<file path="src/rtl/cycle_sequencer_pkg.sv">
// rtl/cycle_sequencer_pkg.sv - shared state, phase and opcode encodings for the cycle sequencer
package cycle_sequencer_pkg;

  typedef enum logic [2:0] {
    S_IDLE  = 3'd0,
    S_FETCH = 3'd1,
    S_T0    = 3'd2,
    S_T1    = 3'd3,
    S_T2    = 3'd4,
    S_T3    = 3'd5,
    S_HALT  = 3'd6,
    S_ERR   = 3'd7
  } state_t;

  localparam logic [1:0] PH_0 = 2'b00;
  localparam logic [1:0] PH_1 = 2'b01;
  localparam logic [1:0] PH_2 = 2'b10;
  localparam logic [1:0] PH_3 = 2'b11;

  // Opcode field values, also decoded by the control logic.
  localparam logic [2:0] OP_ADD = 3'b000;
  localparam logic [2:0] OP_SUB = 3'b001;
  localparam logic [2:0] OP_NAN = 3'b010;
  localparam logic [2:0] OP_HLT = 3'b011;
  localparam logic [2:0] OP_OUT = 3'b100;
  localparam logic [2:0] OP_LDI = 3'b101;
  localparam logic [2:0] OP_BEZ = 3'b110;
  localparam logic [2:0] OP_REP = 3'b111;

  function automatic logic [1:0] phase_of(input state_t s);
    case (s)
      S_T0:    return PH_0;
      S_T1:    return PH_1;
      S_T2:    return PH_2;
      S_T3:    return PH_3;
      default: return PH_0;
    endcase
  endfunction

endpackage

</file>
<file path="src/rtl/cycle_sequencer_edge_detect.sv">
// rtl/cycle_sequencer_edge_detect.sv - rising-edge pulse generator for the single-step input
module edge_detect (
  input  logic clock,
  input  logic resetn,
  input  logic in,
  output logic rise
);

  logic q;

  always_ff @(posedge clock or negedge resetn) begin
    if (!resetn) q <= 1'b0;
    else         q <= in;
  end

  assign rise = in & ~q;

endmodule

</file>
<file path="src/rtl/cycle_sequencer.sv">
// rtl/cycle_sequencer.sv - fetch handshake, phase counter and run/step/halt control for the multicycle core
module cycle_sequencer
  import cycle_sequencer_pkg::*;
#(
  parameter int IW       = 9,
  parameter int MAX_WAIT = 15,
  parameter int WAIT_W   = 8
) (
  input  logic          clock,
  input  logic          resetn,
  input  logic          run,
  input  logic          step,
  input  logic          mem_ack,
  input  logic [IW-1:0] mem_data,
  output logic          mem_req,
  output logic [IW-1:0] iin,
  output logic [1:0]    counter,
  output logic          phase_valid,
  output logic          busy,
  output logic          halted,
  output logic          timeout_err
);

  localparam logic [WAIT_W-1:0] WAIT_LAST = WAIT_W'(MAX_WAIT - 1);

  state_t            state, next_state;
  logic [WAIT_W-1:0] wait_cnt, wait_nxt;
  logic              step_rise;
  logic [2:0]        opcode;

  logic          mem_req_d, busy_d, phase_valid_d, halted_d, timeout_d;
  logic [1:0]    counter_d;
  logic [IW-1:0] iin_d;

  assign opcode = iin[IW-1:IW-3];

  edge_detect u_step_edge (
    .clock  (clock),
    .resetn (resetn),
    .in     (step),
    .rise   (step_rise)
  );

  // Outputs are flopped from next-state decode so they line up with the state they describe.
  always_ff @(posedge clock or negedge resetn) begin
    if (!resetn) begin
      state       <= S_IDLE;
      wait_cnt    <= '0;
      mem_req     <= 1'b0;
      busy        <= 1'b0;
      phase_valid <= 1'b0;
      halted      <= 1'b0;
      timeout_err <= 1'b0;
      counter     <= PH_0;
      iin         <= '0;
    end else begin
      state       <= next_state;
      wait_cnt    <= wait_nxt;
      mem_req     <= mem_req_d;
      busy        <= busy_d;
      phase_valid <= phase_valid_d;
      halted      <= halted_d;
      timeout_err <= timeout_d;
      counter     <= counter_d;
      iin         <= iin_d;
    end
  end

  always_comb begin
    next_state = state;
    wait_nxt   = '0;
    case (state)
      S_IDLE:  if (run || step_rise) next_state = S_FETCH;
      S_FETCH: begin
        if (mem_ack)                    next_state = S_T0;
        else if (wait_cnt == WAIT_LAST) next_state = S_ERR;
        else                            wait_nxt   = wait_cnt + WAIT_W'(1);
      end
      S_T0:    next_state = S_T1;
      S_T1:    next_state = (opcode == OP_HLT) ? S_HALT : S_T2;
      S_T2:    next_state = S_T3;
      S_T3:    next_state = run ? S_FETCH : S_IDLE;
      S_HALT:  next_state = S_HALT;
      S_ERR:   next_state = S_ERR;
      default: next_state = S_IDLE;
    endcase
  end

  always_comb begin
    mem_req_d     = 1'b0;
    busy_d        = 1'b0;
    phase_valid_d = 1'b0;
    halted_d      = 1'b0;
    timeout_d     = 1'b0;
    counter_d     = phase_of(next_state);
    iin_d         = iin;
    case (next_state)
      S_FETCH: begin
        mem_req_d = 1'b1;
        busy_d    = 1'b1;
      end
      S_T0, S_T1, S_T2, S_T3: begin
        busy_d        = 1'b1;
        phase_valid_d = 1'b1;
      end
      S_HALT:  halted_d  = 1'b1;
      S_ERR:   timeout_d = 1'b1;
      default: ;
    endcase
    if (state == S_FETCH && mem_ack) iin_d = mem_data;
  end

endmodule

</file>
<file path="config.mk">
export PLATFORM = asap7
export DESIGN_NAME = cycle_sequencer
export DESIGN_NICKNAME = d
export VERILOG_FILES = /design/src/rtl/cycle_sequencer_pkg.sv /design/src/rtl/cycle_sequencer_edge_detect.sv /design/src/rtl/cycle_sequencer.sv
export SDC_FILE = /design/constraint.sdc
export NUM_CORES = 1
export LEC_CHECK = 0
export BUFFER_PORTS_ARGS = -buffer_cell BUFx3_ASAP7_75t_R
export CAP_MARGIN = 5
export CORE_MARGIN = 1.5
export CORE_UTILIZATION = 61
export CORNER = TC
export CTS_BUF_LIST = BUFx4_ASAP7_75t_R
export CTS_CLUSTER_SIZE = 12
export DETAILED_ROUTE_END_ITERATION = 12
export PLACE_DENSITY = 0.88
export RECOVER_POWER = 100
export SYNTH_ARGS = -nofsm -noshare
export SYNTH_HDL_FRONTEND = slang
export SYNTH_SLANG_ARGS = --single-unit
</file>
<file path="constraint.sdc">
# times in ps, capacitances in fF
create_clock -name clock -period 495 [get_ports clock]
set_clock_uncertainty 10 [all_clocks]
set_input_delay 99 -clock clock [delete_from_list [all_inputs] [get_ports clock]]
set_output_delay 99 -clock clock [all_outputs]
set_load 5 [all_outputs]
</file>
<file path="asap7_excerpts/config.mk">
# Some lines of asap7/config.mk
# A value set with ?= is a default, which the design's own settings replace.
export DONT_USE_CELLS          = *x1p*_ASAP7* *xp*_ASAP7*
export DONT_USE_CELLS          += SDF* ICG*
export PLACE_DENSITY ?= 0.60
export MIN_ROUTING_LAYER       ?= M2
export MIN_CLK_ROUTING_LAYER   ?= M4
export MAX_ROUTING_LAYER       ?= M7
</file>
<file path="asap7_excerpts/tech.lef">
# Some lines of asap7/lef/asap7_tech_1x_201209.lef
LAYER M1
  TYPE ROUTING ;
  DIRECTION VERTICAL ;
  PITCH 0.036 ;
  WIDTH 0.018 ;
END M1
LAYER M2
  TYPE ROUTING ;
  DIRECTION HORIZONTAL ;
  WIDTH 0.018 ;
  PITCH 0.045 0.036 ;
END M2
LAYER M3
  TYPE ROUTING ;
  DIRECTION VERTICAL ;
  PITCH 0.036 ;
  WIDTH 0.018 ;
END M3
LAYER M4
  TYPE ROUTING ;
  DIRECTION HORIZONTAL ;
  PITCH 0.048 ;
  WIDTH 0.024 ;
END M4
LAYER M5
  TYPE ROUTING ;
  DIRECTION VERTICAL ;
  PITCH 0.048 ;
  WIDTH 0.024 ;
END M5
LAYER M6
  TYPE ROUTING ;
  DIRECTION HORIZONTAL ;
  PITCH 0.064 ;
  WIDTH 0.032 ;
END M6
LAYER M7
  TYPE ROUTING ;
  DIRECTION VERTICAL ;
  PITCH 0.064 ;
  WIDTH 0.032 ;
  TYPE ROUTING ;
  DIRECTION VERTICAL ;
END M7
# Some lines of asap7/lef/asap7sc7p5t_28_R_1x_220121a.lef
SITE asap7sc7p5t
  CLASS CORE ;
  SIZE 0.054 BY 0.270 ;
END asap7sc7p5t
</file>
<file path="asap7_excerpts/setRC.tcl">
# Some lines of asap7/setRC.tcl
# kohm/um and fF/um, for estimates until the routed wires are extracted.
set_layer_rc -layer M2 -resistance 4.62311E-02 -capacitance 1.84542E-01
set_layer_rc -layer M3 -resistance 3.63251E-02 -capacitance 1.53955E-01
set_layer_rc -layer M4 -resistance 2.03083E-02 -capacitance 1.89434E-01
set_layer_rc -layer M5 -resistance 1.93005E-02 -capacitance 1.71593E-01
set_layer_rc -layer M6 -resistance 1.18619E-02 -capacitance 1.76146E-01
set_layer_rc -layer M7 -resistance 1.25311E-02 -capacitance 1.47030E-01
set_wire_rc -signal -resistance 3.23151E-02 -capacitance 1.73323E-01
set_wire_rc -clock -resistance 5.13971E-02 -capacitance 1.44549E-01
</file>
<file path="asap7_excerpts/cells.lib">
/* Excerpt of the cell library that the flow read, with its values unchanged. Cells: for some kinds
   of gate, the type with the most total area after synthesis of the first run. Some cells of the
   worst setup path after layout of the first run are included. Delay tables are given for some arcs
   of that path. Further tables are examples, with their first few index points only. All files have
   the units and conditions of the first. Other cells, attributes and tables are omitted. */
/* asap7/lib/NLDM/asap7sc7p5t_AO_RVT_TT_nldm_211120.lib.gz */
library (asap7sc7p5t_AO_RVT_TT_nldm_211120) {
  delay_model : table_lookup;
  capacitive_load_unit (1,ff);
  leakage_power_unit : "1pW";
  time_unit : "1ps";
  voltage_unit : "1V";
  nom_temperature : 25;
  nom_voltage : 0.7;
  operating_conditions (PVT_0P7V_25C) {
    process : 1;
    temperature : 25;
    voltage : 0.7;
  }
  cell (AO21x1_ASAP7_75t_R) {
    area : 0.08748;
    leakage_power () {
      value : 121.333;
    }
    pin (Y) {
      direction : output;
      function : "(A1 * A2) + (B)";
    }
    pin (A1) {
      direction : input;
      capacitance : 0.556025;
    }
    pin (A2) {
      direction : input;
      capacitance : 0.57002;
    }
    pin (B) {
      direction : input;
      capacitance : 0.570737;
    }
  }
}
/* asap7/lib/NLDM/asap7sc7p5t_INVBUF_RVT_TT_nldm_220122.lib.gz */
library (asap7sc7p5t_INVBUF_RVT_TT_nldm_211120) {
  cell (INVx1_ASAP7_75t_R) {
    area : 0.04374;
    leakage_power () {
      value : 51.1588;
    }
    pin (Y) {
      direction : output;
      function : "!A";
    }
    pin (A) {
      direction : input;
      capacitance : 0.619928;
    }
  }
}
/* asap7/lib/NLDM/asap7sc7p5t_SEQ_RVT_TT_nldm_220123.lib */
library (asap7sc7p5t_SEQ_RVT_TT_nldm_220123) {
  power_lut_template (passive_power_template_7x1) {
    variable_1 : input_transition_time;
  }
  cell (DFFASRHQNx1_ASAP7_75t_R) {
    area : 0.37908;
    leakage_power () {
      value : 288.555;
    }
    pin (QN) {
      direction : output;
      function : "IQN";
    }
    pin (CLK) {
      direction : input;
      capacitance : 0.462899;
      internal_power () {
        when : "(!D * !RESETN * !SETN * !QN)";
        rise_power (passive_power_template_7x1) {
          index_1 ("5, 10, 20");
          values ( \
            "0.267014, 0.264108, 0.259228" \
          );
        }
      }
    }
    pin (D) {
      direction : input;
      capacitance : 0.561679;
    }
    pin (RESETN) {
      direction : input;
      capacitance : 0.73979;
    }
    pin (SETN) {
      direction : input;
      capacitance : 1.07945;
    }
    ff (IQN,IQNN) {
      clear : "!SETN";
      clocked_on : "CLK";
      next_state : "!D";
      preset : "!RESETN";
    }
  }
}
/* asap7/lib/NLDM/asap7sc7p5t_SIMPLE_RVT_TT_nldm_211120.lib.gz */
library (asap7sc7p5t_SIMPLE_RVT_TT_nldm_211120) {
  lu_table_template (delay_template_7x7_x1) {
    variable_1 : input_net_transition;
    variable_2 : total_output_net_capacitance;
  }
  cell (AND2x2_ASAP7_75t_R) {
    area : 0.08748;
    leakage_power () {
      value : 149.786;
    }
    pin (Y) {
      direction : output;
      function : "(A * B)";
    }
    pin (A) {
      direction : input;
      capacitance : 0.483326;
    }
    pin (B) {
      direction : input;
      capacitance : 0.526322;
    }
  }
  cell (AND3x1_ASAP7_75t_R) {
    area : 0.08748;
    pin (Y) {
      direction : output;
      function : "(A * B * C)";
      timing () {
        related_pin : "A";
        timing_sense : positive_unate;
        timing_type : combinational;
        cell_rise (delay_template_7x7_x1) {
          index_1 ("5, 10, 20, 40, 80, 160, 320");
          index_2 ("0.72, 1.44, 2.88, 5.76, 11.52, 23.04, 46.08");
          values ( \
            "21.9032, 25.6856, 32.1542, 43.9193, 66.7778, 112.209, 202.934", \
            "23.199, 27.0287, 33.423, 45.264, 68.1175, 113.545, 204.27", \
            "26.0651, 29.7847, 36.242, 48.0587, 70.9473, 116.391, 207.117", \
            "30.938, 34.7693, 41.3084, 53.1461, 75.9972, 121.454, 212.187", \
            "37.527, 41.366, 47.9587, 60.032, 83.1851, 128.678, 219.423", \
            "46.8281, 50.8046, 57.4809, 69.4922, 92.6312, 138.593, 229.408", \
            "59.5596, 63.9331, 70.9588, 83.0421, 106.127, 151.84, 243.007" \
          );
        }
      }
    }
    pin (A) {
      direction : input;
      capacitance : 0.589755;
    }
    pin (B) {
      direction : input;
      capacitance : 0.553015;
    }
    pin (C) {
      direction : input;
      capacitance : 0.55229;
    }
  }
  cell (NAND2x1_ASAP7_75t_R) {
    area : 0.08748;
    pin (Y) {
      direction : output;
      function : "(!A) + (!B)";
      timing () {
        related_pin : "A";
        timing_sense : negative_unate;
        timing_type : combinational;
        cell_rise (delay_template_7x7_x1) {
          index_1 ("5, 10, 20, 40, 80, 160, 320");
          index_2 ("0.72, 1.44, 2.88, 5.76, 11.52, 23.04, 46.08");
          values ( \
            "10.3771, 13.3413, 19.1228, 30.5845, 53.379, 98.8811, 189.833", \
            "12.0925, 15.154, 20.9162, 32.3863, 55.2153, 100.62, 191.583", \
            "15.7507, 18.7545, 24.5881, 36.0576, 58.8838, 104.254, 195.214", \
            "21.3315, 25.3203, 32.1452, 43.7216, 66.2966, 111.945, 202.613", \
            "29.1912, 34.8475, 43.9521, 58.3469, 81.6269, 126.7, 217.199", \
            "40.4332, 48.1528, 60.5689, 80.4883, 110.823, 157.212, 247.532", \
            "57.4361, 67.6185, 84.5849, 111.54, 153.242, 214.379, 309.309" \
          );
        }
      }
    }
    pin (A) {
      direction : input;
      capacitance : 0.990183;
    }
    pin (B) {
      direction : input;
      capacitance : 0.990331;
    }
  }
  cell (OR3x1_ASAP7_75t_R) {
    area : 0.08748;
    leakage_power () {
      value : 98.7865;
    }
    pin (Y) {
      direction : output;
      function : "(A) + (B) + (C)";
    }
    pin (A) {
      direction : input;
      capacitance : 0.591509;
    }
    pin (B) {
      direction : input;
      capacitance : 0.553062;
    }
    pin (C) {
      direction : input;
      capacitance : 0.553348;
    }
  }
}
</file>
After elaboration in Yosys (flattened, before gate mapping)
Cells that the tools add are included.
- add/subtract/negate cells: 1
- equal/unequal tests: 16
- mux-type cells: 15
- bitwise logic cells: 2
- reductions and logical operators: 5
- operators with widths (kind ; count):
    $eq 3x3->1 const B ; 8
    $mux 8 ; 3
    $pmux 3 s8 ; 1
    $eq 3x2->1 const B ; 5
    $mux 3 ; 3
    $add 8x1->8 const B ; 1
    $eq 8x4->1 const B ; 1
    $eq 3x1->1 const B ; 2
    $mux 1 ; 6
    $pmux 2 s3 ; 1
    $reduce_or 5->1 ; 1
    $reduce_or 4->1 ; 1
    $logic_not 3->1 ; 1
    $mux 2 ; 1
    $and 1x1->1 ; 1
    $logic_and 1x1->1 ; 1
    $logic_or 1x1->1 ; 1
    $not 1->1 ; 1
- flip-flop bits (word level): 28
- word-level logic and storage cells: 49

Depth between registers and ports, before layout
Gate-level depths: netlist of the first run.
- depth after elaboration: 8
- mapped depth: 7
- depth with buffers taken out: 6

Cells and area by module
From an unflattened synthesis of the first run, not the netlist that was laid out.
- cell total of the unflattened synthesis: 131
- area total of the unflattened synthesis: 19.596 µm²
- by module, submodules not included (module ; times used ; cells each ; area an instance (µm²)):
    cycle_sequencer ; 1 ; 128 ; 19.027
    edge_detect ; 1 ; 3 ; 0.569

Worst setup path before layout of the first run
OpenSTA, ideal clock, no wires.
- path type: input port to flip-flop
- start point: input port mem_ack
- end point: register counter[0]
- library setup time: 18.5 ps
- data arrival time: 248.2 ps
- data required time: 466.5 ps
- setup slack: 218.3 ps
- stages: 7
- cell sequence: INVx1 -> OR3x1 -> BUFx3 -> AND3x1 -> OAI21x1 -> XOR2x1 -> AND2x4
- cells in the longest elaborated chain, start to end: 4
- RTL lines (item ; line ; RTL):
    from (decl) ; cycle_sequencer.sv:13 ; input logic mem_ack,
    $mux 3 (*) ; cycle_sequencer.sv:75 ; if (mem_ack) next_state = S_T0;
    $pmux 3 s8 (*) ; cycle_sequencer.sv:72 ; case (state)
    named net next_state[1] ; cycle_sequencer.sv:26 ; state_t state, next_state;
    $eq 3x3->1 or $eq 3x2->1 (tied branches) ; cycle_sequencer_pkg.sv:31 ; case (s)
    $pmux 2 s3 (*) ; cycle_sequencer_pkg.sv:31 ;
    named net counter_d[0] ; cycle_sequencer.sv:32 ; logic [1:0] counter_d;
    to (signal assigned) ; cycle_sequencer.sv:64 ; counter <= counter_d;
    to (decl) ; cycle_sequencer.sv:17 ; output logic [1:0] counter,
Mark *: on every way through the listed nets, which the timed path passes. The rest lies on a longest branch.
A chain may end at the register's enable or synchronous reset.

Final worst setup path of the first run
- start point: register state[1]
- end point: register busy
- cells in the longest elaborated chain, start to end: 6
- RTL lines (item ; line ; RTL):
    from (decl) ; cycle_sequencer.sv:26 ;
    from (signal assigned) ; cycle_sequencer.sv:57 ; state <= next_state;
    $mux 3 ; cycle_sequencer.sv:76 ; else if (wait_cnt == WAIT_LAST) next_state = S_ERR;
    $mux 3 ; cycle_sequencer.sv:75 ;
    $pmux 3 s8 (*) ; cycle_sequencer.sv:72 ;
    named net next_state[1] ; cycle_sequencer.sv:26 ;
    $eq 3x2->1 (tied with other cells) ; cycle_sequencer.sv:97 ; case (next_state)
    $reduce_or 5->1 (no line) (*) ; -- ;
    $mux 1 (*) ; cycle_sequencer.sv:97 ;
    named net busy_d ; cycle_sequencer.sv:31 ; logic mem_req_d, busy_d, phase_valid_d, halted_d, timeout_d;
    to (signal assigned) ; cycle_sequencer.sv:60 ; busy <= busy_d;
    to (decl) ; cycle_sequencer.sv:19 ; output logic busy,
Marked as above.

Use of the excerpt's cells after synthesis of the first run
- cells by type (cell ; count ; total area (µm²)):
    DFFASRHQNx1 ; 28 ; 10.614
    AND2x2 ; 13 ; 1.137
    INVx1 ; 24 ; 1.050
    AND3x1 ; 9 ; 0.787
    AO21x1 ; 8 ; 0.700
    OR3x1 ; 8 ; 0.700
    NAND2x1 ; 4 ; 0.350
    other types (17) ; 32 ; 3.499
    total ; 126 ; 18.837

Worst setup path after layout of the first run, arc by arc
Extracted parasitics: loads include the wires, and delays are computed at the effective capacitance, not at the whole load.
- path type: flip-flop to flip-flop
- clock arrival at the launching flip-flop: 53.6 ps
- arc by arc (cell ; arc ; edge in and out ; wire delay to the input (ps) ; input transition (ps) ; output load (fF) ; cell delay (ps) ; arrival at the output (ps)):
    DFFASRHQNx1 ; CLK to QN ; rise to fall ; 0.0 ; 27.3 ; 5.70 ; 87.2 ; 140.7
    NAND2x2 ; A to Y ; fall to rise ; 0.7 ; 57.7 ; 2.41 ; 27.8 ; 169.3
    OR3x1 ; C to Y ; rise to rise ; 0.3 ; 28.2 ; 6.82 ; 44.9 ; 214.4
    AND3x1 ; A to Y ; rise to rise ; 0.5 ; 66.3 ; 1.33 ; 38.5 ; 253.4
    OAI21x1 ; B to Y ; rise to fall ; 0.1 ; 19.1 ; 5.51 ; 26.4 ; 279.9
    NAND2x1 ; A to Y ; fall to rise ; 0.3 ; 40.7 ; 2.01 ; 28.1 ; 308.3
    AND2x2 ; A to Y ; rise to rise ; 0.1 ; 30.6 ; 0.71 ; 23.3 ; 331.7
- data arrival time: 331.8 ps
- data required time: 526.2 ps
- setup slack: 194.4 ps

==> flow_metrics.py, run 1 <==
metrics = {
    "status": {
        "status": "completed",
    },
    "placement": {
        "gp_congestion": 0.490,
        "hpwl_um": 258,
        "place_ws_ps": 179,
        "dpl.cell_count": 220,
        "placement.io_buffers": 29,
    },
    "worst_setup_path": {
        "worstPathCellList": "NAND2x2 -> OR3x1 -> AND3x1 -> OAI21x1 -> NAND2x1 -> AND2x2",
        "worst-path-stages": 6,
        "critical_path.startpoint": "state[1]$_DFF_PN0_",
        "crit-reg2reg-launch": "state[1]$_DFF_PN0_",
        "r2r_slack_ps": 194,
        "crit_path_buffers_inverters": 0,
        "cp_class": "flip-flop to flip-flop",
        "ff2ff_path_depth": 6,
        "worst_setup_path_end_kind": "flip-flop",
        "worst_path_required_time_ps": 526,
        "cpPeakStageDelay_ps": 87,
        "crit_slowest_cell": "DFFASRHQNx1",
        "crit_family": "simple AND/OR/NAND/NOR gates",
        "timing.rr.end": "busy$_DFF_PN0_",
        "crit_fanout": 10,
        "critPathArrivalTime_ps": 332,
        "worstSetupEndpoint": "busy$_DFF_PN0_",
        "timing.critical_path.from_type": "flip-flop",
    },
    "timing": {
        "max_clock_freq_mhz": 3330,
        "worst-slew-pin-transition_ps": 129,
        "maxSlewViolCount": 0,
        "layout_setup_ws_ps": 194,
        "fin_tns_setup_ps": 0,
        "setup_violations": 0,
        "period_minus_slack_ps": 301,
        "hold_violations": 0,
        "maxSlewHeadroom_pct": 59.8,
        "post-route-period-util_pct": 60.7,
        "rsz_0062_raised_after_global_routing": "no",
    },
    "synth": {
        "synth.cell_area_um2": 18.8,
        "yosys_register_bits": 28,
        "syn-mean-instance-area_um2": 0.150,
        "synth-compound-area-share_pct": 8.36,
        "yosys.area_share.simple_pct": 24.8,
        "warnings_from_yosys": 1,
        "synth_comb_area_leader": "simple AND/OR/NAND/NOR gates",
        "netlist_instances": 126,
        "ys_types": 24,
        "yosys.area_share.xor_xnor_pct": 3.48,
        "synth-seq-area-share_pct": 56.3,
        "yosys.area_share.adder_pct": 0,
    },
    "routing": {
        "drc": 0,
        "ant_nets": 0,
        "route.final.wire_length_um": 319,
        "drt-wirelength-per-cell_um": 1.42,
        "via_count": 1245,
        "drt_iter0_drc": 33,
        "routed_via_density": 5.56,
        "drt-pass1-iter-count": 3,
    },
    "floorplanning": {
        "dieHeight_um": 8.56,
        "io-pin-count": 30,
        "placement_rows": 20,
        "core_area_um2": 29.7,
        "die-area_um2": 73.2,
        "initial_core_util_pct": 63.3,
        "die_x_um": 8.56,
    },
    "clock_tree": {
        "cts_made_buffers": 3,
        "clk_root_buffer_cell": "BUFx4",
        "clkSinkCount": 28,
        "post_cts_hold_buffer_count": 0,
        "cts_tree": "done",
        "post_cts_resized": 0,
        "clkTransAtPathRegs_ps": 28,
        "clkLatencyLatePin_ps": 54,
        "cts.repair_timing.setup_buffer_count": 0,
        "cts-root-to-sink-buffers": 2,
        "count_of_h_tree_levels_built_during_cts": 1,
    },
    "global_route": {
        "global_route_wire_length_before_repair_um": 545,
        "global_route.usage.total_pct": 5.47,
        "final_global_route_overflow_total": 0,
        "first_global_vias": 1241,
        "grt_max_degree": 29,
    },
    "layout": {
        "n_antenna_cell": 0,
        "finish.net_count": 199,
        "sequential_cell_area_um2": 10.6,
        "n_fill_cell": 153,
        "instances_no_fill": 224,
        "post_route_cells_drive_above_1_share_pct": 34.2,
        "area.growth.synth_to_final_pct": 25.2,
        "multi_input_area_um2": 6.84,
    },
    "pwr": {
        "cellPowerDensity_nw_per_um2": 3150,
        "static-leakage-power_nw": 18.3,
        "ir_drop_worst_case_vdd_mv": 2.17,
    },
    "hold_path": {
        "min-delay-start": "step",
        "worst_hold_path_type": "primary input to flip-flop",
    },
    "job": {
        "timing.max_cap.violations": 0,
    },
}
## registers in the layout, summed over array words and instances, names as in the netlist
signal	cells
wait_cnt	8
halted	1
iin	9
timeout_err	1
counter	2
mem_req	1
busy	1
state	3
phase_valid	1
u_step_edge.q	1
## cell usage in the layout (no fill, tap or decap), types with 2 or more instances in the layout
cell	n
OR4x1	3
OR2x2	5
NAND2x1	5
DFFASRHQNx1	28
INVx2	2
OAI21x1	3
TIEHIx1	28
AND2x2	13
AND3x1	9
XOR2x2	2
NOR2x1	2
AO21x1	8
BUFx4	3
OR3x1	8
INVx1	24
OA21x2	4
BUFx3	11
BUFx2	18
## cells in the mapped netlist
| library cell | count | area (um2) |
|---|---|---|
| DFFASRHQNx1 | 28 | 10.6 |
| OR3x1 | 8 | 0.700 |
| OR2x2 | 5 | 0.437 |
| AND2x4 | 1 | 0.146 |
| OA21x2 | 4 | 0.408 |
| OA211x2 | 1 | 0.117 |
| OR5x1 | 1 | 0.117 |
| NOR2x1 | 2 | 0.175 |
| XOR2x2 | 2 | 0.321 |
| AND4x1 | 1 | 0.102 |
| INVx2 | 1 | 0.0583 |
| AND2x2 | 13 | 1.14 |
| XOR2x1 | 1 | 0.175 |
| TIEHIx1 | 1 | 0.0437 |
| OR2x4 | 1 | 0.117 |
| XNOR2x2 | 1 | 0.160 |
| OAI21x1 | 3 | 0.350 |
| BUFx3 | 2 | 0.175 |
| INVx1 | 24 | 1.05 |
| NAND2x1 | 4 | 0.350 |
| NAND2x2 | 2 | 0.292 |
| OR4x1 | 3 | 0.306 |
| AO21x1 | 8 | 0.700 |
| AND3x1 | 9 | 0.787 |
## final cells by class
| cell class | count | area share [%] |
|---|---|---|
| clock inverters | 1 | 0.247 |
| clock buffers | 3 | 1.30 |
| repair buffers | 29 | 9.64 |
| multi-input cells | 70 | 29.0 |
| inverters | 25 | 4.70 |
| tie cells | 28 | 5.19 |
| flip-flops and latches | 28 | 45.0 |
| well taps | 40 | 4.94 |
## cell families (layout without fill, tap and decap cells)
logic type / count (synthesis) / in the layout
AOI/OAI and AO/OA: 16 / 16
xor gates and xnor gates: 4 / 4
buffers and inverters: 27 / 58
DFF: 28 / 28
other: 1 / 28
and+or+nand+nor: 50 / 50
## through the flow
| stage | cell area, um2 | hold WS [ps] | utilization, % | power, mW |
|---|---|---|---|---|
| 3_5_place_dp | 23.5 | 63.4 | 79.2 | 0.0453 |
| 3_3_place_gp | 23.5 | 63.1 | 79.2 | 0.0452 |
| 5_1_grt | 23.6 | 31.2 | 79.3 | 0.0770 |
| 4_1_cts | 23.9 | 30.7 | 80.4 | 0.0750 |
| 2_1_floorplan | 20.0 | 61.2 | - | 0.0415 |
| 6_report | 23.6 | 32.6 | 79.3 | 0.0742 |
## metal layers
metal | wire [um] | track usage (%) | up-vias
M7 | 0 | 0 | -
M6 | 0 | 0 | 0
M5 | 9 | 1.65 | 0
M4 | 29 | 1.57 | 15
M3 | 163 | 11.5 | 86
M2 | 116 | 11.8 | 663
M1 | - | - | 481
## power breakdown
| group | switching, mW | internal (mW) |
|---|---|---|
| clock | 0.0187 | 0.0116 |
| sequential | 0.0000291 | 0.0385 |
| combinational | 0.00345 | 0.00188 |
## worst min path at each step
stage / cells after the start / endpoint
finish: 1 / u_step_edge.q$_DFF_PN0_
global route: 1 / u_step_edge.q$_DFF_PN0_
CTS: 1 / u_step_edge.q$_DFF_PN0_
detailed placement: 2 / iin[0]$_DFFE_PN0P_
global placement: 2 / iin[0]$_DFFE_PN0P_
floorplan: 2 / wait_cnt[5]$_DFF_PN0_
No activity file was read; power rests on OpenSTA's default activity.
==> inputs of run 2 (changes only) <==
CORE_UTILIZATION = 51   (was 61)
PLACE_DENSITY = 0.79   (was 0.88)
clock period = 250 ps   (was 495 ps; I/O delays follow)
==> run 2 against run 1 <==
  * Highest routed layer unchanged
  * Critical endpoint is now counter[0]$_DFF_PN0_
  * Global-route usage rose by 0.21 points
  * Routed wire length rose by 14%
  * The flow now finishes with violations (setup timing)
  * First-iteration DRC count fell by 73%
==> flow_metrics.py, run 2 (synthesis gave the netlist of run 1 again) <==
metrics = {
    "worst_setup_path": {
        "cp_class": "flip-flop to flip-flop",
        "crit_fanout": 6,
        "r2r_slack_ps": -21,
        "timing.critical_path.from_type": "flip-flop",
        "timing.rr.end": "counter[0]$_DFF_PN0_",
        "ff2ff_path_depth": 6,
        "worst_path_required_time_ps": 279,
        "critPathArrivalTime_ps": 300,
        "crit-reg2reg-launch": "wait_cnt[0]$_DFF_PN0_",
        "worst_setup_path_end_kind": "flip-flop",
    },
    "status": {
        "failing_checks": "setup timing",
        "status": "finished with violations",
    },
    "timing": {
        "maxSlewHeadroom_pct": 61.9,
        "period_minus_slack_ps": 271,
        "layout_setup_ws_ps": -21.0,
        "hold_violations": 0,
        "setup_violations": 7,
        "worst-slew-pin-transition_ps": 122,
        "max_clock_freq_mhz": 3690,
        "post-route-period-util_pct": 108,
        "maxSlewViolCount": 0,
        "rsz_0062_raised_after_global_routing": "yes",
        "fin_tns_setup_ps": -86.6,
    },
    "routing": {
        "drc": 0,
        "drt-wirelength-per-cell_um": 1.45,
        "routed_via_density": 5.51,
        "drt_iter0_drc": 9,
        "wirelength_m2_um": 138,
        "route.final.wire_length_um": 365,
        "routed.top_layer": "M5",
        "routed_wire_length_on_m3_um": 181,
        "via_count": 1383,
        "ant_nets": 0,
        "drt-pass1-iter-count": 2,
        "wl_m4_um": 31,
    },
    "global_route": {
        "grt_max_degree": 29,
        "final_global_route_overflow_total": 0,
        "first_global_vias": 1316,
        "global_route.usage.total_pct": 5.68,
        "global_route_wire_length_before_repair_um": 588,
    },
    "floorplanning": {
        "die-area_um2": 82.4,
        "die_x_um": 9.08,
        "core_area_um2": 35.9,
        "io-pin-count": 30,
        "initial_core_util_pct": 52.4,
        "placement_rows": 22,
        "dieHeight_um": 9.08,
    },
    "clock_tree": {
        "clkTransAtPathRegs_ps": 26,
        "cts_tree": "done",
        "clkLatencyLatePin_ps": 55,
        "clk_root_buffer_cell": "BUFx4",
        "count_of_h_tree_levels_built_during_cts": 1,
        "clkSinkCount": 28,
        "cts_made_buffers": 3,
        "cts-root-to-sink-buffers": 2,
    },
    "layout": {
        "finish.net_count": 223,
        "sequential_cell_area_um2": 10.6,
        "n_fill_cell": 190,
        "multi_input_area_um2": 6.90,
        "instances_no_fill": 251,
        "largest_register_ff_count": 9,
        "max_flop_register": "iin",
        "layout.cells.most_common_list": "28 x DFFASRHQNx1, 28 x TIEHIx1, 28 x BUFx3",
        "largestRegisters": "iin (9), wait_cnt (8), state (3)",
        "area.growth.synth_to_final_pct": 37.2,
        "post_route_cells_drive_above_1_share_pct": 42.0,
        "n_antenna_cell": 0,
    },
    "hold_path": {
        "min_delay_worst_endpoint": "iin[5]$_DFFE_PN0P_",
        "hold_depth": 2,
        "min-delay-start": "mem_data[5]",
        "worst_hold_path_type": "primary input to flip-flop",
    },
    "placement": {
        "gp_congestion": 0.475,
        "dpl.cell_count": 239,
        "place_ws_ps": -14.5,
        "placement.io_buffers": 29,
        "hpwl_um": 280,
    },
    "pwr": {
        "ir_drop_worst_case_vdd_mv": 2.67,
        "p_comb_share_pct": 8.0,
        "switching_pwr_mw": 0.0433,
        "swShare_pct": 29.6,
        "cellPowerDensity_nw_per_um2": 5660,
        "internal_power_mw": 0.103,
        "power_frac_seq_pct": 52.2,
        "static-leakage-power_nw": 23.1,
        "clock_share_of_power_pct": 39.8,
    },
    "job": {
        "timing.max_cap.violations": 0,
    },
}
## run 2: changes by cell type in the layout (fill, tap and decap cells not counted)
| cell | delta |
|---|---|
| INVx2 | -1 |
| BUFx2 | +5 |
| BUFx3 | +17 |
| BUFx6f | +2 |
| NAND2x1 | -1 |
| NAND2x2 | +1 |
## run 2: worst max-delay path, stage by stage (launching register included)
cell and delay (ps):
DFFASRHQNx1 69, AND4x1 36, INVx1 11, OR5x1 55, NAND2x2 24, XOR2x1 29
AND2x4 21
## run 2: cell type report
cell class | instances | share of cell area [%]
sequential | 28 | 41.1
multi-input combinational | 70 | 26.7
timing repair buffer | 53 | 17.1
tap | 44 | 4.96
tie | 28 | 4.74
inverter | 25 | 4.29
clock buffer | 3 | 1.18
## run 2: through the flow
step | instance area [um2] | power, mW | hold WS (ps) | util, %
global route | 25.9 | 0.151 | 0.782 | 72.0
detailed placement | 25.1 | 0.0897 | 45.1 | 69.8
finish | 25.9 | 0.146 | 2.48 | 72.0
CTS | 26.0 | 0.146 | 2.01 | 72.4
global placement | 25.1 | 0.0895 | 45.0 | 69.8
floorplan | 20.0 | 0.0822 | 18.8 | -
## run 2: power groups by stage
stage,combinational [mW],sequential [mW],clock [mW]
6_report,0.0117,0.0764,0.0582
5_1_grt,0.0124,0.0763,0.0621
4_1_cts,0.0114,0.0764,0.0584
3_5_place_dp,0.0106,0.0790,0
3_3_place_gp,0.0105,0.0790,0
2_1_floorplan,0.00319,0.0790,0
## run 2: timing repair
item	CTS	global route
pin swaps	9	3
hold buffers	3	1
resized for setup	1	1
endpoints found under the setup margin	8	13
setup buffers	3	2
hold endpoints to repair	29	1
## run 2: worst max-delay path by stage
stage / end / slack (ps) / start
2_1_floorplan: counter[0]$_DFF_PN0_ / -18 / wait_cnt[0]$_DFF_PN0_
5_1_grt: counter[0]$_DFF_PN0_ / -26 / wait_cnt[0]$_DFF_PN0_
3_3_place_gp: counter[0]$_DFF_PN0_ / -12 / wait_cnt[1]$_DFF_PN0_
3_5_place_dp: counter[0]$_DFF_PN0_ / -15 / wait_cnt[0]$_DFF_PN0_
6_report: counter[0]$_DFF_PN0_ / -21 / wait_cnt[0]$_DFF_PN0_
4_1_cts: counter[0]$_DFF_PN0_ / -16 / wait_cnt[0]$_DFF_PN0_
## run 2: routing by layer
metal	global-route usage, %	vias to the layer above
M7	0	-
M6	0	0
M5	1.76	0
M4	1.80	19
M3	12.2	89
M2	11.8	747
M1	-	528
==> inputs of run 3 (changes only) <==
CORE_UTILIZATION = 40   (was 51)
PLACE_DENSITY = unset   (was 0.79)
==> run 3 against run 2 <==
  * The run still ends with setup timing unresolved
  * Critical path depth did not move
  * Sequential power barely moved
  * Count of clock-buffer cells in the layout did not move
  * Global-route usage fell by 1.0 points
  * Final cell count rose by 4.8%
  * Sequential cell count did not move
  * Die area rose by 18%
  * Cell area rose by 3.2%
  * Fmax rose by 2.1%
  * Utilization fell by 11 points
  * First-iteration DRC count rose to 4.0 times the previous value
  * Critical endpoint is now wait_cnt[6]$_DFF_PN0_
  * Largest cell class unchanged
==> flow_metrics.py, run 3 (synthesis gave the netlist of run 1 again) <==
metrics = {
    "status": {
        "status": "finished with violations",
        "failing_checks": "setup timing",
    },
    "clock_tree": {
        "clkTransAtPathRegs_ps": 30,
        "clk_root_buffer_cell": "BUFx4",
        "cts-root-to-sink-buffers": 2,
        "cts_made_buffers": 3,
        "clkLatencyLatePin_ps": 56,
        "count_of_h_tree_levels_built_during_cts": 1,
        "clkSinkCount": 28,
        "cts_tree": "done",
    },
    "floorplanning": {
        "die-area_um2": 97.3,
        "die_x_um": 9.86,
        "core_area_um2": 44.1,
        "io-pin-count": 30,
        "placement_rows": 24,
        "dieHeight_um": 9.86,
        "initial_core_util_pct": 42.7,
    },
    "placement": {
        "place_area_um2": 25.4,
        "place_ws_ps": -16.4,
        "dpl.cell_count": 244,
        "gp_congestion": 0.490,
        "hpwl_um": 274,
        "placement.io_buffers": 29,
    },
    "global_route": {
        "global_route_wire_length_before_repair_um": 602,
        "grt_max_degree": 29,
        "final_global_route_overflow_total": 0,
        "global_route.usage.total_pct": 4.64,
        "first_global_vias": 1351,
    },
    "worst_setup_path": {
        "crit_path_buffers_inverters": 1,
        "ff2ff_path_depth": 6,
        "crit-reg2reg-launch": "wait_cnt[0]$_DFF_PN0_",
        "crit_slowest_cell": "DFFASRHQNx1",
        "worst_path_required_time_ps": 283,
        "worstPathCellList": "BUFx3 -> OR3x1 -> OR2x2 -> OR3x1 -> XOR2x2 -> AND2x2",
        "cpPeakStageDelay_ps": 66,
        "crit_fanout": 4,
        "timing.critical_path.from_type": "flip-flop",
        "crit_path_frequent_cell": "OR3x1",
        "critPathArrivalTime_ps": 298,
        "cp_class": "flip-flop to flip-flop",
        "r2r_slack_ps": -15,
        "timing.rr.end": "wait_cnt[6]$_DFF_PN0_",
        "crit_family": "simple AND/OR/NAND/NOR gates",
        "worst_setup_path_end_kind": "flip-flop",
    },
    "layout": {
        "n_antenna_cell": 0,
        "finalInstanceArea_um2": 26.7,
        "largest_register_ff_count": 9,
        "finish.net_count": 230,
        "largestRegisters": "iin (9), wait_cnt (8), state (3)",
        "layout.cells.most_common": "BUFx2",
        "layout.cells.most_common_list": "29 x BUFx2, 28 x DFFASRHQNx1, 28 x TIEHIx1, 28 x BUFx3, 24 x INVx1",
        "max_flop_register": "iin",
        "post_route_cells_drive_above_1_share_pct": 43.7,
        "area.growth.synth_to_final_pct": 41.6,
        "instances_no_fill": 263,
    },
    "routing": {
        "ant_nets": 0,
        "drc": 0,
        "via_count": 1351,
        "routed_wire_length_on_m3_um": 167,
        "route.final.wire_length_um": 355,
        "wl_m4_um": 29,
        "routed_via_density": 5.14,
        "drt-pass1-iter-count": 3,
        "drt_iter0_drc": 36,
        "drt-wirelength-per-cell_um": 1.35,
        "wirelength_m2_um": 145,
    },
    "timing": {
        "hold_violations": 0,
        "maxSlewViolCount": 0,
        "worst-slew-pin-transition_ps": 121,
        "maxSlewHeadroom_pct": 62.1,
        "rsz_0062_raised_after_global_routing": "yes",
        "setup_violations": 9,
        "layout_setup_ws_ps": -15.4,
        "max_clock_freq_mhz": 3770,
        "period_minus_slack_ps": 265,
        "hold-worst-slack_ps": 15.3,
        "post-route-period-util_pct": 106,
    },
    "hold_path": {
        "worst_hold_path_type": "primary input to async pin",
    },
    "pwr": {
        "ir_drop_worst_case_vdd_mv": 1.91,
        "cellPowerDensity_nw_per_um2": 5740,
        "static-leakage-power_nw": 24.4,
        "fin_total_pwr_mw": 0.153,
    },
    "job": {
        "timing.max_cap.violations": 0,
    },
}
run 3: cell count changes in the layout (fill, tap and decap cells not counted), sizes merged:
cell / previous run / this run
BUF: 56 / 63
INV: 25 / 26
run 3: final cells by class:
type                    instances  area, um2
clock buffers                   3      0.306
clock inverters                 1     0.0729
fillers                       251       17.4
inverters                      25       1.11
multi-input cells              70       6.95
flip-flops and latches         28       10.6
well taps                      48       1.40
tie cells                      28       1.22
repair buffers                 60       5.00
run 3: report_power, final:
| part | switching [mW] | internal [mW] | total (mW) |
|---|---|---|---|
| Sequential | 0.0000560 | 0.0762 | 0.0763 |
| Combinational | 0.00748 | 0.00550 | 0.0130 |
| Clock | 0.0403 | 0.0237 | 0.0639 |
run 3: stage by stage:
| stage | setup TNS [ps] | utilization [%] |
|---|---|---|
| finish | -86.5 | 60.5 |
| CTS | -80.0 | 60.6 |
| global placement | -49.8 | 57.5 |
| global route | -175 | 60.5 |
| floorplan | -90.8 | - |
| detailed placement | -67.0 | 57.5 |
run 3: repair_timing:
action                                  in CTS  in global routing
hold buffers                                 9                  0
setup buffers                                3                  3
pin swaps                                    8                  8
resized for setup                            0                  2
endpoints found under the hold margin       35                  0
endpoints found under the setup margin       8                  9
run 3: worst max-delay path by stage:
stage | startpoint | endpoint | slack [ps] | cells past startpoint
after floorplan | wait_cnt[0]$_DFF_PN0_ | counter[0]$_DFF_PN0_ | -18 | 6
after global placement | wait_cnt[7]$_DFF_PN0_ | counter[0]$_DFF_PN0_ | -12 | 6
after detailed placement | wait_cnt[7]$_DFF_PN0_ | timeout_err$_DFF_PN0_ | -16 | 6
after CTS | wait_cnt[5]$_DFF_PN0_ | counter[0]$_DFF_PN0_ | -17 | 6
after global routing | wait_cnt[2]$_DFF_PN0_ | counter[0]$_DFF_PN0_ | -22 | 5
final | wait_cnt[0]$_DFF_PN0_ | wait_cnt[6]$_DFF_PN0_ | -15 | 6
run 3: layer usage:
| layer | track usage [%] | part of all wire, % | up-vias |
|---|---|---|---|
| M5 | 1.58 | 3.7 | 0 |
| M2 | 10.3 | 41 | 737 |
| M4 | 1.57 | 8.2 | 15 |
| M1 | - | - | 543 |
| M7 | 0 | 0 | - |
| M6 | 0 | 0 | 0 |
| M3 | 9.12 | 47 | 56 |
